--- config.mk ---
export PLATFORM = ihp-sg13g2
export DESIGN_NAME = rx_char_decode
export DESIGN_NICKNAME = d
export VERILOG_FILES = /design/src/rtl/rx_char_decode.sv
export SDC_FILE = /design/constraint.sdc
export NUM_CORES = 1
export LEC_CHECK = 0
export ABC_AREA = 0
export CORE_AREA = 18 18 99 102
export DETAILED_ROUTE_END_ITERATION = 10
export DIE_AREA = 0 0 117 120
export DONT_BUFFER_PORTS = 1
export GPL_TIMING_DRIVEN = 1
export PLACE_DENSITY = 0.63
export SYNTH_ARGS = -nofsm -noshare
export SYNTH_HDL_FRONTEND = slang
export SYNTH_SLANG_ARGS = --single-unit
export TNS_END_PERCENT = 100
--- constraint.sdc ---
create_clock -name posedge_clk -period 1.1 [get_ports posedge_clk]
set_input_delay 0.11 -clock posedge_clk [delete_from_list [all_inputs] [get_ports posedge_clk]]
set_output_delay 0.11 -clock posedge_clk [all_outputs]
set_load 0.01 [all_outputs]
--- src/rtl/rx_char_decode.sv ---
// rx_char_decode: decodes received control/data characters into link events, FIFO writes and time-codes
module rx_char_decode (
  input  logic       posedge_clk,
  input  logic       rx_resetn,
  input  logic       ready_control_p,
  input  logic       ready_data_p,
  input  logic [2:0] control_p_r,
  input  logic [8:0] dta_timec_p,
  input  logic       parity_rec_c,
  input  logic       parity_rec_c_gen,
  input  logic       parity_rec_d,
  input  logic       parity_rec_d_gen,
  input  logic       rx_buffer_ready,
  output logic       rx_got_fct,
  output logic       rx_got_null,
  output logic       rx_got_nchar,
  output logic       rx_got_time_code,
  output logic       rx_buffer_write,
  output logic [8:0] rx_buffer_data,
  output logic [7:0] rx_time_out,
  output logic       rx_tick_out,
  output logic       rx_error_parity,
  output logic       rx_error_esc,
  output logic       rx_overflow
);
  typedef enum logic [1:0] {IDLE, RUN, ESC_RUN, ESC_IDLE} state_t;
  state_t state;
  logic chk_en, err, perr, one, fct, esc, wr, unused;
  logic [8:0] wd;
  assign unused = ^{control_p_r[2], dta_timec_p[8]};
  assign err = rx_error_parity | rx_error_esc | rx_overflow;
  assign one = ready_control_p ^ ready_data_p;
  assign perr = chk_en & (ready_control_p ? parity_rec_c != parity_rec_c_gen : parity_rec_d != parity_rec_d_gen);
  assign fct = ready_control_p & (control_p_r[1:0] == 2'b00);
  assign esc = ready_control_p & (control_p_r[1:0] == 2'b11);
  // in RUN every data char and every EOP/EEP becomes a FIFO entry
  assign wr = (state == RUN) & (ready_data_p | (control_p_r[1:0] == 2'b01) | (control_p_r[1:0] == 2'b10));
  assign wd = ready_data_p ? {1'b0, dta_timec_p[7:0]} : {1'b1, 7'd0, control_p_r[1:0] == 2'b10};
  always_ff @(posedge posedge_clk or negedge rx_resetn)
    if (!rx_resetn) begin
      state <= IDLE;
      chk_en <= 1'b0;
      rx_got_fct <= 1'b0;
      rx_got_null <= 1'b0;
      rx_got_nchar <= 1'b0;
      rx_got_time_code <= 1'b0;
      rx_buffer_write <= 1'b0;
      rx_buffer_data <= 9'd0;
      rx_time_out <= 8'd0;
      rx_tick_out <= 1'b0;
      rx_error_parity <= 1'b0;
      rx_error_esc <= 1'b0;
      rx_overflow <= 1'b0;
    end else begin
      rx_got_fct <= 1'b0;
      rx_got_null <= 1'b0;
      rx_got_nchar <= 1'b0;
      rx_got_time_code <= 1'b0;
      rx_buffer_write <= 1'b0;
      rx_tick_out <= 1'b0;
      if (ready_control_p | ready_data_p) chk_en <= 1'b1;
      if (err) state <= IDLE;
      else if (ready_control_p & ready_data_p) begin
        rx_error_esc <= 1'b1;
        state <= IDLE;
      end else if (one) begin
        if (perr) rx_error_parity <= 1'b1;
        else if (wr) begin
          rx_got_nchar <= 1'b1;
          if (rx_buffer_ready) begin
            rx_buffer_write <= 1'b1;
            rx_buffer_data <= wd;
          end else rx_overflow <= 1'b1;
        end else case (state)
          IDLE: if (esc) state <= ESC_IDLE;
          ESC_IDLE: begin
            rx_got_null <= fct;
            state <= fct ? RUN : IDLE;
          end
          RUN: begin
            rx_got_fct <= fct;
            if (esc) state <= ESC_RUN;
          end
          ESC_RUN: if (fct) begin
            rx_got_null <= 1'b1;
            state <= RUN;
          end else if (ready_data_p) begin
            rx_time_out <= dta_timec_p[7:0];
            rx_tick_out <= 1'b1;
            rx_got_time_code <= 1'b1;
            state <= RUN;
          end else begin
            rx_error_esc <= 1'b1;
            state <= IDLE;
          end
        endcase
      end
    end
endmodule

--- ihp-sg13g2_excerpts/config.mk ---
# Excerpt of ihp-sg13g2/config.mk
# A value set with ?= is a default, which the design's own settings replace.
export DONT_USE_CELLS += \
sg13g2_lgcp_1 \
sg13g2_sighold \
sg13g2_slgcp_1 \
sg13g2_dfrbp_2
export CORE_MARGIN ?= 17.5
export PLACE_DENSITY ?= 0.65
export MIN_ROUTING_LAYER    ?= Metal2
export MAX_ROUTING_LAYER    ?= Metal5
--- ihp-sg13g2_excerpts/tech.lef ---
# Excerpt of ihp-sg13g2/lef/sg13g2_tech.lef
LAYER Metal1
  TYPE ROUTING ;
  DIRECTION HORIZONTAL ;
  PITCH 0.42 ;
  WIDTH 0.16 ;
END Metal1
LAYER Metal2
  TYPE ROUTING ;
  DIRECTION VERTICAL ;
  PITCH 0.48 ;
  WIDTH 0.20 ;
END Metal2
LAYER Metal3
  TYPE ROUTING ;
  DIRECTION HORIZONTAL ;
  PITCH 0.42 ;
  WIDTH 0.20 ;
END Metal3
LAYER Metal4
  TYPE ROUTING ;
  DIRECTION VERTICAL ;
  PITCH 0.48 ;
  WIDTH 0.20 ;
END Metal4
LAYER Metal5
  TYPE ROUTING ;
  DIRECTION HORIZONTAL ;
  PITCH 0.42 ;
  WIDTH 0.20 ;
END Metal5
# Excerpt of ihp-sg13g2/lef/sg13g2_stdcell.lef
SITE CoreSite
  CLASS CORE ;
  SIZE 0.48 BY 3.78 ;
END CoreSite
--- ihp-sg13g2_excerpts/setRC.tcl ---
# Excerpt of ihp-sg13g2/setRC.tcl
# kohm/um and pF/um, for estimates until the routed wires are extracted.
set_layer_rc -layer Metal2 -resistance 2.53519E-03 -capacitance 1.69121E-04
set_layer_rc -layer Metal3 -resistance 1.54329E-03 -capacitance 1.82832E-04
set_layer_rc -layer Metal4 -resistance 6.31424E-04 -capacitance 1.66454E-04
set_layer_rc -layer Metal5 -resistance 6.84051E-04 -capacitance 8.57431E-05
set_wire_rc -signal -resistance 2.07259E-03 -capacitance 1.73072E-04
set_wire_rc -clock -resistance 2.48603E-03 -capacitance 1.44812E-04
--- ihp-sg13g2_excerpts/cells.lib ---
/* Parts of the Liberty data used for synthesis and timing (excerpt, values as in the source). It
   holds, for a selection of cell families, the type with the most total area after synthesis (run
   1). It also covers part of the worst setup path after layout (run 1). Some of that path's arcs
   have their delay table, with only the index points near the path's slews and loads. Where several
   tables fit an arc's edges, the slowest sets its delay; tables that set no delay on this path are
   left out. Everything else is left out. */
/* ihp-sg13g2/lib/sg13g2_stdcell_typ_1p20V_25C.lib */
library (sg13g2_stdcell_typ_1p20V_25C) {
  delay_model : table_lookup;
  capacitive_load_unit (1,pf);
  leakage_power_unit : "1pW";
  time_unit : "1ns";
  voltage_unit : "1V";
  nom_temperature : 25;
  nom_voltage : 1.2;
  operating_conditions (sg13g2_stdcell_typ_1p20V_25C) {
    process : 1;
    temperature : 25;
    voltage : 1.2;
  }
  lu_table_template (TIMING_DELAY_7x7ds1) {
    variable_1 : input_net_transition;
    variable_2 : total_output_net_capacitance;
  }
  cell (sg13g2_a21o_1) {
    area : 12.7008;
    cell_leakage_power : 158.296;
    pin (X) {
      direction : "output";
      function : "((A1*A2)+B1)";
    }
    pin (A1) {
      direction : "input";
      capacitance : 0.00271758;
    }
    pin (A2) {
      direction : "input";
      capacitance : 0.00280734;
    }
    pin (B1) {
      direction : "input";
      capacitance : 0.00263163;
    }
  }
  cell (sg13g2_a21oi_2) {
    area : 14.5152;
    pin (Y) {
      direction : "output";
      function : "!((A1*A2)+B1)";
      timing () {
        related_pin : "B1";
        timing_sense : negative_unate;
        timing_type : combinational;
        when : "(A1 * !A2)";
        cell_rise (TIMING_DELAY_7x7ds1) {
          index_1 ("0.0186, 0.0966");
          index_2 ("0.001, 0.0468");
          values ( \
            "0.0401992, 0.177198", \
            "0.0660543, 0.212434" \
          );
        }
      }
    }
    pin (A1) {
      direction : "input";
      capacitance : 0.00581304;
    }
    pin (A2) {
      direction : "input";
      capacitance : 0.00608028;
    }
    pin (B1) {
      direction : "input";
      capacitance : 0.00564011;
    }
  }
  cell (sg13g2_and2_1) {
    area : 9.072;
    cell_leakage_power : 137.61;
    pin (X) {
      direction : "output";
      function : "(A*B)";
    }
    pin (A) {
      direction : "input";
      capacitance : 0.00254256;
    }
    pin (B) {
      direction : "input";
      capacitance : 0.00253612;
    }
  }
  cell (sg13g2_and4_1) {
    area : 14.5152;
    pin (X) {
      direction : "output";
      function : "(A*B*C*D)";
      timing () {
        related_pin : "B";
        timing_sense : positive_unate;
        timing_type : combinational;
        cell_rise (TIMING_DELAY_7x7ds1) {
          index_1 ("0.0186, 0.0966");
          index_2 ("0.001, 0.0234");
          values ( \
            "0.127583, 0.210797", \
            "0.157046, 0.240545" \
          );
        }
      }
    }
    pin (A) {
      direction : "input";
      capacitance : 0.00236977;
    }
    pin (B) {
      direction : "input";
      capacitance : 0.00249579;
    }
    pin (C) {
      direction : "input";
      capacitance : 0.00249119;
    }
    pin (D) {
      direction : "input";
      capacitance : 0.00249915;
    }
  }
  cell (sg13g2_buf_4) {
    area : 14.5152;
    pin (X) {
      direction : "output";
      function : "A";
      timing () {
        related_pin : "A";
        timing_sense : positive_unate;
        timing_type : combinational;
        cell_rise (TIMING_DELAY_7x7ds1) {
          index_1 ("0.0186, 0.0966");
          index_2 ("0.001, 0.0936");
          values ( \
            "0.0708627, 0.146472", \
            "0.112562, 0.189354" \
          );
        }
      }
    }
    pin (A) {
      direction : "input";
      capacitance : 0.00370215;
    }
  }
  cell (sg13g2_buf_8) {
    area : 23.5872;
    cell_leakage_power : 692.69;
    pin (X) {
      direction : "output";
      function : "A";
    }
    pin (A) {
      direction : "input";
      capacitance : 0.00856578;
    }
  }
  cell (sg13g2_dfrbpq_1) {
    area : 48.9888;
    cell_leakage_power : 510.516;
    pin (Q) {
      direction : "output";
      function : "IQ";
      timing () {
        related_pin : "CLK";
        timing_sense : non_unate;
        timing_type : rising_edge;
        cell_rise (TIMING_DELAY_7x7ds1) {
          index_1 ("0.0186, 0.0966");
          index_2 ("0.001, 0.0234, 0.039");
          values ( \
            "0.156312, 0.221556, 0.264872", \
            "0.193883, 0.259702, 0.303134" \
          );
        }
      }
    }
    pin (CLK) {
      direction : "input";
      capacitance : 0.00276968;
    }
    pin (D) {
      direction : "input";
      capacitance : 0.00141962;
    }
    pin (RESET_B) {
      direction : "input";
      capacitance : 0.00508666;
    }
    ff (IQ,IQN) {
      clear : "RESET_B'";
      clocked_on : "CLK";
      next_state : "D";
    }
  }
  cell (sg13g2_mux2_1) {
    area : 18.144;
    cell_leakage_power : 246.339;
    pin (X) {
      direction : "output";
      function : "(!S*A0)+(S*A1)";
      timing () {
        related_pin : "S";
        timing_sense : negative_unate;
        timing_type : combinational;
        when : "(A0 * !A1)";
        cell_fall (TIMING_DELAY_7x7ds1) {
          index_1 ("0.0186, 0.0966");
          index_2 ("0.001, 0.0234");
          values ( \
            "0.138607, 0.204684", \
            "0.171992, 0.237997" \
          );
        }
      }
    }
    pin (A0) {
      direction : "input";
      capacitance : 0.00278055;
    }
    pin (A1) {
      direction : "input";
      capacitance : 0.00288461;
    }
    pin (S) {
      direction : "input";
      capacitance : 0.00505031;
    }
  }
  cell (sg13g2_nand2b_1) {
    area : 9.072;
    pin (Y) {
      direction : "output";
      function : "!(!A_N*B)";
      timing () {
        related_pin : "B";
        timing_sense : negative_unate;
        timing_type : combinational;
        cell_fall (TIMING_DELAY_7x7ds1) {
          index_1 ("0.0186, 0.0966, 0.174");
          index_2 ("0.001, 0.0234, 0.039");
          values ( \
            "0.0378554, 0.132506, 0.196462", \
            "0.0611691, 0.167966, 0.232847", \
            "0.0754259, 0.198831, 0.266945" \
          );
        }
      }
    }
    pin (A_N) {
      direction : "input";
      capacitance : 0.00224218;
    }
    pin (B) {
      direction : "input";
      capacitance : 0.00302537;
    }
  }
}
# Word-level counts from Yosys, hierarchy flattened
# Index checks and enable logic that the tools add are counted.
# word_totals
ff_bits,28
in_bits,21
output_inout_bits,26
# op_classes
n_eq_ne,16
muxes,52
bitwise_logic,17
reduce_logical,11
# ops
cell,n
$mux 1,42
$mux 2,7
$reduce_and 6->1,2
$mux 9,1
$eq 2x2->1 const B,4
$ne 2x1->1 const B,4
$pmux 2 s4,1
$reduce_and 8->1,1
$reduce_and 7->1,1
$ne 3x2->1 const B,2
$not 1->1,6
$and 1x1->1,5
$or 1x1->1,5
$reduce_and 5->1,1
$eq 2x1->1 const B,2
$logic_not 2->1,2
$ne 4x3->1 const B,1
$ne 4x4->1 const B,1
$reduce_and 4->1,1
$reduce_bool 2->1,2
$reduce_bool 3->1,1
$ne 1x1->1,2
$pmux 1 s2,1
$xor 1x1->1,1

# Logic depth before layout (Yosys ltp)
# Gate-level depths: netlist (run 1).
# logic_depth
word_depth,9
depth_mapped,6
mapped_depth_nobuf,4

# Worst setup path after synthesis (run 1)
# No wires, ideal clock.
# synth_timing
path_type,register to register
start,register rx_overflow
end,register rx_buffer_data[0]
setup_ns,0.122
arrival_time_ns,0.903
required_ns,0.978
path_slack_ns,0.075
stages_incl_launch_ff,6
n_path_buf,1
synth_period_minus_slack_ns,1.025
cell_sequence,dfrbpq_1 > nor3_2 > and2_1 > and4_1 > buf_8 > mux2_1
# synth_via
elab_chain_cells,3
# synth_rtl
element,line_no,source
start: declaration,24,output logic rx_overflow
start signal: assignment,53,rx_overflow <= 1'b0;
start signal: assignment,73,end else rx_overflow <= 1'b1;
$or 1x1->1,31,assign err = rx_error_parity | rx_error_esc | rx_overflow;
$not 1->1 (no source line),--,
$reduce_and 6->1 (no source line),--,
end signal: assignment,72,rx_buffer_data <= wd;
end: declaration,19,"output logic [8:0] rx_buffer_data,"
# Every way passes these cells.
# A chain may end at the register's enable or synchronous reset.

# Worst setup path in the final report (run 1)
# layout_timing
start,register state[0]
end,register rx_buffer_data[1]
# layout_via
elab_chain_cells,3
# layout_rtl
element,line_no,source
start: declaration,27,state_t state;
start signal: assignment,78,state <= fct ? RUN : IDLE;
$eq 2x1->1,37,assign wr = (state == RUN) & (ready_data_p | (control_p_r[1:0] == 2'b01) | (control_p_r[1:0] == 2'b10));
$and 1x1->1,37,
$reduce_and 6->1 (no source line),--,
# Every way passes these cells.

# The excerpt's cells in the synthesized netlist (run 1)
# synth_cell_usage
cell,n,total_area_um2
dfrbpq_1,28,1371.7
mux2_1,17,308.4
and2_1,8,72.6
a21o_1,5,63.5
buf_8,2,47.2
and4_1,3,43.5
nand2b_1,4,36.3
buf_4,1,14.5
types not in the excerpt (21),45,424.5
total,113,2382.3

# Worst setup path after layout (run 1), arc by arc
# Extracted parasitics: loads include the wires, and delays are computed at the effective capacitance, not at the whole load.
# layout_path_start
path_type,register to register
launch_clk_at_ns,0.1997
# layout_arcs
cell,arc,edges,input_wire_delay_ns,in_slew_ns,output_load_pF,arc_delay_ns
dfrbpq_1,CLK -> Q,rise -> rise,0.0000,0.0551,0.0208,0.2317
nand2b_1,B -> Y,rise -> fall,0.0003,0.0920,0.0110,0.1073
a21oi_2,B1 -> Y,fall -> rise,0.0001,0.0805,0.0109,0.0920
and4_1,B -> X,rise -> rise,0.0001,0.0772,0.0107,0.1859
buf_4,A -> X,rise -> rise,0.0002,0.0672,0.0442,0.1322
mux2_1,S -> X,rise -> fall,0.0005,0.0599,0.0026,0.1611
# layout_path_end
arrival_time_ns,1.1108
required_ns,1.1779
path_slack_ns,0.0670

==> results of run 1 <==
==> worst min path at each step <==
stage | endpoint | slack [ns] | from | depth (start not counted)
floorplan | chk_en$_DFFE_PN0P_ | 0.21 | rx_resetn | 0
global placement | rx_overflow$_DFFE_PN0P_ | 0.22 | rx_resetn | 0
detailed placement | rx_overflow$_DFFE_PN0P_ | 0.22 | rx_resetn | 0
CTS | rx_error_esc$_DFFE_PN0P_ | 0.006 | rx_resetn | 0
global route | rx_got_fct$_DFF_PN0_ | 0.00005 | ready_control_p | 2
finish | state[0]$_DFFE_PN0P_ | 0.006 | rx_resetn | 0
==> cell usage after synthesis, drive strengths merged, types with 2 or more instances <==
| cell type | instances | area share |
|---|---|---|
| nand3 | 4 | 0.015 |
| nand2 | 4 | 0.012 |
| nor3 | 2 | 0.011 |
| inv | 5 | 0.011 |
| a21o | 5 | 0.027 |
| nor2 | 3 | 0.0091 |
| buf | 7 | 0.039 |
| a21oi | 5 | 0.019 |
| mux2 | 17 | 0.13 |
| o21ai | 5 | 0.019 |
| nand2b | 4 | 0.015 |
| dfrbpq | 28 | 0.58 |
| xor2 | 3 | 0.018 |
| and2 | 9 | 0.035 |
| and4 | 3 | 0.018 |
==> cells by family after synthesis <==
logic type | count (synthesis) | synth area share
AOI/OAI and AO/OA | 17 | 0.07539
xor gates and xnor gates | 4 | 0.02437
buffers and inverters | 12 | 0.05027
DFF | 28 | 0.5758
muxes | 17 | 0.1295
and+or+nand+nor | 35 | 0.1447
==> layout make-up <==
| class | instances | area, sq um | area share |
|---|---|---|---|
| clock buffer | 5 | 72.58 | 0.02933 |
| inverter | 5 | 27.22 | 0.01100 |
| multi-input combinational | 73 | 898.1 | 0.3629 |
| sequential | 28 | 1372 | 0.5543 |
| timing repair buffer | 11 | 105.2 | 0.04252 |
==> per-layer routing <==
layer   global-route usage  vias up
Metal5                   0        -
Metal4                   0        0
Metal3             0.07440       12
Metal2              0.1036      398
Metal1                   -      436
==> worst reg2reg max path, stage delays in order, from the launching register on <==
cell	delay, ns
sg13g2_dfrbpq_1	0.23
sg13g2_nand2b_1	0.11
sg13g2_a21oi_2	0.09
sg13g2_and4_1	0.19
sg13g2_buf_4	0.13
sg13g2_mux2_1	0.16
==> power groups by stage <==
stage	logic, mW	registers, mW	clock network (mW)
global route	0.0476	1.36	0.426
detailed placement	0.0384	1.38	0
finish	0.0421	1.36	0.373
global placement	0.0368	1.38	0
CTS	0.0386	1.36	0.390
floorplan	0.0455	1.38	0
==> through the flow <==
stage / instances / power [mW] / utilization / setup TNS (ns) / worst slack (ns)
floorplan: 113 / 1.425 / - / 0 / 0.07530
detailed placement: 116 / 1.418 / 0.3705 / 0 / 0.05361
CTS: 121 / 1.788 / 0.3818 / 0 / 0.02485
global route: 122 / 1.831 / 0.3866 / -0.0009788 / -0.0009788
finish: 122 / 1.775 / 0.3866 / 0 / 0.06703
global placement: 116 / 1.416 / 0.3705 / 0 / 0.05422
==> timing repair <==
item,4_1_cts,5_1_grt
setup buffers,0,0
endpoints found under the hold margin,0,2
hold buffers,0,1
setup endpoints to repair,0,9
gates resized for setup,0,4
==> implementation parameters, run 1 <==
Parameter                              Value

Die
  Placement row count ... 21
  Die area ... 0.01404 sq mm
  Height of the die ... 120 microns
  Die X ... 117 microns
  Starting utilization of the core area ... 0.3722
  Number of placed I/O pins ... 47
  Total number of tap cells ... 0
  Core outline area ... 0.006401 sq mm

Global routing
  Global Route Usage Sum ... 0.04352
  Number of global-route vias before repair ... 886
  Sum of overflow across all layers after global routing ... 0
  First-pass GRT wire length ... 6508 microns
  Largest net degree at the start of global routing ... 29
  Number of antenna violations at the first check in global routing ... 0

Yosys
  Synth Cell Area ... 0.002382 sq mm
  Mapped Cells ... 113
  Distinct cells, synth ... 29
  Warning count from the yosys run ... 1
  Syn Nets ... 134
  Sequential-to-total area share from yosys stat ... 0.5758
  Synthesized area per cell ... 21.08 sq um
  Count of state elements after synthesis ... 28
  Ys flop type ... sg13g2_dfrbpq_1

CTS
  Number of buffers on the longest clock path ... 2
  TritonCTS buffer count ... 5
  Count of clock tree sinks ... 28
  Clock latency reported for the late side of the worst-skew pair ... 0.20 ns
  Clock tree root driver cell ... sg13g2_buf_4
  CTS H-tree depth ... 2
  Clock tree from TritonCTS ... done
  Clock-pin slew of the registers on the worst-case setup and hold paths ... 0.06 ns

Setup path
  Slack of the worst reg-to-reg path ... 0.07 ns
  Type of the worst setup path ... reg2reg
  Maximum fanout along the worst path ... 7
  Cell with the largest stage delay on the worst path ... sg13g2_dfrbpq_1
  Worst Setup End Kind ... register
  Worst reg2reg path endpoint ... rx_buffer_data[1]$_DFFE_PN0P_
  Worst reg2reg startpoint ... state[0]$_DFFE_PN0P_
  Chain of cells forming the critical path ... nand2b_1 > a21oi_2 > and4_1 > buf_4 > mux2_1
  Timing startpoint of the critical path ... state[0]$_DFFE_PN0P_
  Longest individual stage delay on the worst path ... 0.23 ns
  CP required ... 1.18 ns
  Largest delay share family, worst path ... simple AND/OR/NAND/NOR gates
  Worst reg2reg path depth ... 5
  Total stage count of the critical path ... 5
  Kind of start point of the critical path ... register
  Number of buffers and inverters on the critical path ... 1
  Critical Path AT ... 1.11 ns
  Worst setup path end ... rx_buffer_data[1]$_DFFE_PN0P_

Routing
  Metal4 routed WL ... 71 microns
  Vias post-DR ... 846
  Wire length on Metal3 ... 2148 microns
  Number of DRC markers in iteration 0 ... 44
  Vias/cell ... 6.934
  Post-Route WL ... 4282 microns
  Detail Route Antenna Nets ... 0
  Detailed-router iteration count before antenna repair ... 4
  Top layer used by detailed routing ... Metal4
  Number of remaining DRC errors ... 0
  Metal2 routed wirelength after detailed routing ... 2061 microns
  Routed WL per cell ... 35.10 microns

Placed design
  Count of input and output buffers ... 0
  Detailed placer's ending HPWL ... 3247 microns
  Final GP Congestion ... 0.5074
  Cell Area, Placed ... 0.002371 sq mm

Pwr
  Fraction of power spent switching nets ... 0.1273
  Worst vdd rail ir drop ... 2.207 mV
  Power per unit of standard cell area ... 717.3 mW/mm^2
  Power share of the sequential group ... 0.766
  Portion of total power attributed to combinational logic ... 0.024
  Internal Power ... 1.549 mW
  Clock Power Share ... 0.210
  Static Leakage ... 257.1 nW
  Net switching power figure ... 0.2260 mW

Final layout
  Top register by number of flip-flops ... rx_buffer_data
  Layout overhead on the synthesized area ... 3.884%
  Non-Filler Cell Area, Final ... 0.002475 sq mm
  # diodes ... 0
  Top Registers ... rx_buffer_data x9, rx_time_out x8, state x2
  Flip-flop count of the largest register after layout ... 9
  Commonest non-fill, non-tap cell in the layout ... sg13g2_dfrbpq_1
  Layout fillers ... 390
  Fraction of final layout cells with drive strength greater than 1 ... 0.09836
  Commonest non-fill, non-tap cells in the layout ... sg13g2_dfrbpq_1, sg13g2_mux2_1, sg13g2_and2_1, sg13g2_buf_4, sg13g2_buf_1
  Final net count ... 145

Run
  Number of max-cap violations ... 0

Hold path
  Hold/Removal Path Class ... in2async

Timing
  Tmin final ... 1.033 ns
  Worst Tran Pin Value ... 0.1714 ns
  Largest clock skew in the final design ... 0.01018 ns
  Worst Hold Slack ... 0.006066 ns
  Pins over their fanout limit ... 0
  Setup-failing EPs final ... 0
  Final hold violation count ... 0
  Period Utilization, post-route ... 0.9391
  Fmax ... 968.1 MHz
  Worst relative slew slack ... 0.9317
  Max Slew Vio Count ... 0

Status
  Result of the run ... finished clean
(Power assumes the default switching activity.)
==> run 2, diff against run 1 <==
==> constraint.sdc (replaced) <==
create_clock -name posedge_clk -period 1.1 [get_ports posedge_clk]
set_input_delay 0.165 -clock posedge_clk [delete_from_list [all_inputs] [get_ports posedge_clk]]
set_output_delay 0.165 -clock posedge_clk [all_outputs]
set_load 0.01 [all_outputs]
==> run 2 against run 1 <==
  * Wire length shrank 1.0%
  * Highest routed layer is now Metal5
  * Utilization is the same
  * Cell count grew 0.82%
  * Register-to-register slack is essentially flat
  * Sequential share of layout area grew 0.073 points
  * Maximum frequency grew 0.60%
  * Largest power group unchanged
  * First-iteration DRC count grew 48%
  * Cell area is the same
  * Worst hold slack gained 0.054 ns
  * Sequential cell count is the same
==> implementation parameters, run 2 (synthesis results as in run 1) <==
Parameter                              Value

Status
  Result of the run ... finished clean

Final layout
  Commonest non-fill, non-tap cells in the layout ... sg13g2_dfrbpq_1, sg13g2_mux2_1, sg13g2_buf_1
  Commonest non-fill, non-tap cell in the layout ... sg13g2_dfrbpq_1
  Fraction of final layout cells with drive strength greater than 1 ... 0.1057
  Final net count ... 146
  Total area of multi-input combinational cells ... 898.1 sq um
  Layout overhead on the synthesized area ... 3.884%
  Flip-flop count of the largest register after layout ... 9
  Top register by number of flip-flops ... rx_buffer_data
  Layout fillers ... 402
  Top Registers ... rx_buffer_data x9, rx_time_out x8, state x2
  # diodes ... 0
  Util after Layout ... 0.3866
  Non-Filler Cell Area, Final ... 0.002475 sq mm
  Reg area ... 0.001374 sq mm

Die
  Core outline area ... 0.006401 sq mm
  Total number of tap cells ... 0
  Number of placed I/O pins ... 47
  Placement row count ... 21
  Die area ... 0.01404 sq mm
  Height of the die ... 120 microns
  Starting utilization of the core area ... 0.3722
  Die X ... 117 microns

Global routing
  Sum of overflow across all layers after global routing ... 0
  First-pass GRT wire length ... 6688 microns
  Largest net degree at the start of global routing ... 29
  Number of global-route vias before repair ... 898
  Number of antenna violations at the first check in global routing ... 0
  Global Route Usage Sum ... 0.04491

Hold path
  Hold/Removal Path Class ... in2async

Setup path
  Maximum fanout along the worst path ... 7
  Slack of the worst reg-to-reg path ... 0.07 ns
  Worst Setup End Kind ... register
  Worst reg2reg path depth ... 5
  Timing startpoint of the critical path ... chk_en$_DFFE_PN0P_
  CP required ... 1.18 ns
  Type of the worst setup path ... reg2reg
  Critical Path AT ... 1.11 ns
  Worst reg2reg path endpoint ... rx_buffer_data[3]$_DFFE_PN0P_
  Kind of start point of the critical path ... register
  Worst setup path end ... rx_buffer_data[3]$_DFFE_PN0P_
  Worst reg2reg startpoint ... chk_en$_DFFE_PN0P_

Placed design
  Cell Area, Placed ... 0.002379 sq mm
  Detailed placer's ending HPWL ... 3291 microns
  Final GP Congestion ... 0.5093
  Count of input and output buffers ... 0

Timing
  Fmax ... 973.9 MHz
  Pins over their fanout limit ... 0
  Largest clock skew in the final design ... 0.007256 ns
  Setup-failing EPs final ... 0
  Unrepaired setup endpoints after global routing ... yes
  Max Slew Vio Count ... 0
  Tmin final ... 1.027 ns
  Period Utilization, post-route ... 0.9335
  Worst Tran Pin Value ... 0.1492 ns
  Total Neg Setup Slack ... 0 ns
  Final hold violation count ... 0
  Worst relative slew slack ... 0.9405

CTS
  Count of clock tree sinks ... 28
  Clock tree root driver cell ... sg13g2_buf_4
  Clock tree from TritonCTS ... done
  Clock latency reported for the late side of the worst-skew pair ... 0.20 ns
  Clock-pin slew of the registers on the worst-case setup and hold paths ... 0.05 ns
  TritonCTS buffer count ... 5
  CTS H-tree depth ... 2
  Number of buffers inserted for hold repair after clock tree synthesis ... 0
  Number of buffers on the longest clock path ... 2

Pwr
  Power Total ... 1.772 mW
  Power per unit of standard cell area ... 716.1 mW/mm^2
  Internal Power ... 1.548 mW
  Static Leakage ... 255.0 nW
  Fraction of power spent switching nets ... 0.1262
  Portion of total power attributed to combinational logic ... 0.023
  Power share of the sequential group ... 0.768
  Worst vdd rail ir drop ... 3.282 mV
  Net switching power figure ... 0.2236 mW
  Clock Power Share ... 0.209

Routing
  Vias/cell ... 6.764
  Number of remaining DRC errors ... 0
  Detail Route Antenna Nets ... 0
  Number of DRC markers in iteration 0 ... 65
  Detailed-router iteration count before antenna repair ... 4
  Post-Route WL ... 4238 microns
  Routed WL per cell ... 34.46 microns
  Vias post-DR ... 832

Run
  Number of max-cap violations ... 0
run 2: worst max-delay path, stage by stage, from the launching register on:
cell	delay (ns)
sg13g2_dfrbpq_1	0.20
sg13g2_nor2b_1	0.09
sg13g2_a22oi_1	0.12
sg13g2_and4_1	0.19
sg13g2_buf_4	0.14
sg13g2_mux2_1	0.16
run 2: area by class of cell:
cell class                 instances  share of cell area
clock buffer                       5             0.02933
inverter                           5             0.01100
multi-input combinational         73              0.3629
sequential                        28              0.5550
timing repair buffer              12             0.04179
run 2: how the worst min path moves through the flow:
stage / depth (start not counted) / from / end / slack, ns
final: 0 / rx_resetn / rx_error_esc$_DFFE_PN0P_ / 0.06
after global routing: 0 / rx_resetn / rx_error_esc$_DFFE_PN0P_ / 0.05
after CTS: 0 / rx_resetn / rx_error_esc$_DFFE_PN0P_ / 0.06
after detailed placement: 0 / rx_resetn / rx_overflow$_DFFE_PN0P_ / 0.27
after global placement: 0 / rx_resetn / rx_overflow$_DFFE_PN0P_ / 0.27
after floorplan: 0 / rx_resetn / chk_en$_DFFE_PN0P_ / 0.26
run 2: metrics by stage:
step | hold slack (ns) | worst slack, ns | std cells
after global placement | 0.2724 | 0.05367 | 117
after CTS | 0.05773 | 0.003003 | 122
after global routing | 0.04792 | -0.008167 | 123
after detailed placement | 0.2680 | 0.02829 | 117
after floorplan | 0.2620 | 0.07530 | 113
final | 0.06032 | 0.07315 | 123
run 2: repair_timing:
action | CTS | global route
hold endpoints to repair | 0 | 0
setup buffers | 0 | 1
resized for setup | 0 | 5
setup endpoints to repair | 0 | 9
run 2: layer usage:
layer,wire length [microns],global-route usage
Metal5,2,0
Metal4,15,0
Metal3,2098,0.07692
Metal2,2120,0.1068
run 2: power by group through the flow:
stage / sequential (mW) / clock (mW) / combinational, mW
after detailed placement: 1.38 / 0 / 0.0400
after floorplan: 1.38 / 0 / 0.0455
after CTS: 1.36 / 0.389 / 0.0401
after global routing: 1.36 / 0.425 / 0.0469
after global placement: 1.38 / 0 / 0.0382
final: 1.36 / 0.371 / 0.0408
==> run 3, diff against run 2 <==
--- a/config.mk
+++ b/config.mk
@@ -11,7 +11,9 @@
 export DIE_AREA = 0 0 117 120
 export DONT_BUFFER_PORTS = 1
 export GPL_TIMING_DRIVEN = 1
+export MAX_ROUTING_LAYER = Metal4
 export PLACE_DENSITY = 0.63
+export RECOVER_POWER = 50
 export SYNTH_ARGS = -nofsm -noshare
 export SYNTH_HDL_FRONTEND = slang
 export SYNTH_SLANG_ARGS = --single-unit
==> run 3 against run 2 <==
  * Global-route usage is 1.8 points higher
  * Register-to-register slack hardly changed
  * Critical path depth stayed put
  * Clock skew is 0.0013 ns higher
  * Non-clock buffer count stayed put
  * Largest cell class unchanged
==> implementation parameters, run 3 (synthesis results as in run 1) <==
Parameter                              Value

Final layout
  Non-Filler Cell Area, Final ... 0.002475 sq mm
  Flip-flop count of the largest register after layout ... 9
  Top register by number of flip-flops ... rx_buffer_data
  Fraction of final layout cells with drive strength greater than 1 ... 0.1057
  Commonest non-fill, non-tap cell in the layout ... sg13g2_dfrbpq_1
  Layout overhead on the synthesized area ... 3.884%
  Number of standard cells in the layout, taps in and fillers out ... 123
  Layout fillers ... 402
  # diodes ... 0
  Final net count ... 146
  Top Registers ... rx_buffer_data x9, rx_time_out x8, state x2
  Commonest non-fill, non-tap cells in the layout ... sg13g2_dfrbpq_1, sg13g2_mux2_1, sg13g2_buf_1

Timing
  Setup-failing EPs final ... 0
  Worst relative slew slack ... 0.9410
  Largest clock skew in the final design ... 0.008605 ns
  Fmax ... 970.7 MHz
  Total Neg Setup Slack ... 0 ns
  Max Slew Vio Count ... 0
  Period Utilization, post-route ... 0.9366
  Worst Tran Pin Value ... 0.1480 ns
  Final hold violation count ... 0
  Pins over their fanout limit ... 0
  Unrepaired setup endpoints after global routing ... yes
  Tmin final ... 1.030 ns

Global routing
  Number of global-route vias before repair ... 909
  Global Route Usage Sum ... 0.06301
  Peak-usage layer in the global routing report ... Metal2
  Number of antenna violations at the first check in global routing ... 0
  Metal4 Resource Use GR ... 0
  Sum of overflow across all layers after global routing ... 0
  Largest net degree at the start of global routing ... 29
  First-pass GRT wire length ... 6696 microns
  Metal3 track demand over resource ... 0.07692
  Metal2 Track Usage GR ... 0.1068

Routing
  Detailed-router iteration count before antenna repair ... 4
  Routed WL per cell ... 34.46 microns
  Vias/cell ... 6.780
  Vias post-DR ... 834
  Detail Route Antenna Nets ... 0
  Number of remaining DRC errors ... 0
  Number of DRC markers in iteration 0 ... 62
  Post-Route WL ... 4238 microns

CTS
  Clock tree from TritonCTS ... done
  Clock tree root driver cell ... sg13g2_buf_4
  Count of clock tree sinks ... 28
  Clock latency reported for the late side of the worst-skew pair ... 0.20 ns
  Number of buffers on the longest clock path ... 2
  Number of buffers inserted for hold repair after clock tree synthesis ... 0
  Clock-pin slew of the registers on the worst-case setup and hold paths ... 0.05 ns
  CTS H-tree depth ... 2
  TritonCTS buffer count ... 5

Pwr
  Fraction of power spent switching nets ... 0.1264
  Power Total ... 1.773 mW
  Worst vdd rail ir drop ... 3.332 mV
  Power per unit of standard cell area ... 716.3 mW/mm^2
  Internal Power ... 1.548 mW
  Portion of total power attributed to combinational logic ... 0.023
  Static Leakage ... 255.0 nW
  Power share of the sequential group ... 0.768
  Clock Power Share ... 0.209
  Net switching power figure ... 0.2241 mW

Placed design
  Final GP Congestion ... 0.6336
  Detailed placer's ending HPWL ... 3291 microns
  Count of input and output buffers ... 0
  Number of instances in the placed design ... 117
  Cell Area, Placed ... 0.002379 sq mm

Status
  Result of the run ... finished clean

Setup path
  CP required ... 1.18 ns
  Slack of the worst reg-to-reg path ... 0.07 ns
  Maximum fanout along the worst path ... 7
  Critical Path AT ... 1.11 ns
  Type of the worst setup path ... reg2reg
  Worst Setup End Kind ... register
  Kind of start point of the critical path ... register

Die
  Placement row count ... 21
  Number of placed I/O pins ... 47
  Total number of tap cells ... 0
  Die area ... 0.01404 sq mm
  Starting utilization of the core area ... 0.3722
  Die X ... 117 microns
  Core outline area ... 0.006401 sq mm
  Height of the die ... 120 microns

Hold path
  Hold/Removal Path Class ... in2async

Run
  Number of max-cap violations ... 0
run 3: metrics by stage:
step | utilization | setup WS (ns) | hold slack, ns
after global routing | 0.3866 | -0.007190 | 0.04792
after floorplan | - | 0.07530 | 0.2620
after CTS | 0.3829 | 0.003003 | 0.05773
after global placement | 0.3716 | 0.05367 | 0.2724
final | 0.3866 | 0.06979 | 0.05858
after detailed placement | 0.3716 | 0.02829 | 0.2680
run 3: repair_timing:
action / CTS / global route
setup buffers: 0 / 1
setup endpoints to repair: 0 / 9
resized for setup: 0 / 5
run 3: area by class of cell:
type,instances,area (sq um),area share
timing repair buffer,12,103.4,0.04179
multi-input combinational,73,898.1,0.3629
clock buffer,5,72.58,0.02933
inverter,5,27.22,0.01100
sequential,28,1374,0.5550
run 3: critical path, cell delays in order, from the launching register on:
cell and delay (ns):
sg13g2_dfrbpq_1 0.21, sg13g2_nor2b_1 0.09, sg13g2_a22oi_1 0.12, sg13g2_and4_1 0.19
sg13g2_buf_4 0.13, sg13g2_mux2_1 0.16
run 3: power groups by stage:
stage	registers [mW]	clock network, mW	logic (mW)
after floorplan	1.38	0	0.0455
after global placement	1.38	0	0.0382
after detailed placement	1.38	0	0.0400
after CTS	1.36	0.389	0.0401
after global routing	1.36	0.424	0.0471
final	1.36	0.371	0.0410
run 3: final timing paths:
check | from | to | cells past startpoint
max | chk_en$_DFFE_PN0P_ | rx_buffer_data[3]$_DFFE_PN0P_ | 5
min | rx_resetn | rx_error_esc$_DFFE_PN0P_ | 0
max reg2reg | chk_en$_DFFE_PN0P_ | rx_buffer_data[3]$_DFFE_PN0P_ | 5
min reg2reg | rx_buffer_data[4]$_DFFE_PN0P_ | rx_buffer_data[4]$_DFFE_PN0P_ | 1
max in group asynchronous | rx_resetn | rx_time_out[4]$_DFFE_PN0P_ | 0
min in group posedge_clk | ready_control_p | rx_got_fct$_DFF_PN0_ | 2
run 3: per-layer routing:
metal,part of all wire,routed length [microns],vias up
Metal1,-,-,434
Metal2,0.49,2093,392
Metal3,0.50,2125,8
Metal4,0.0042,18,0
Metal5,0,0,-
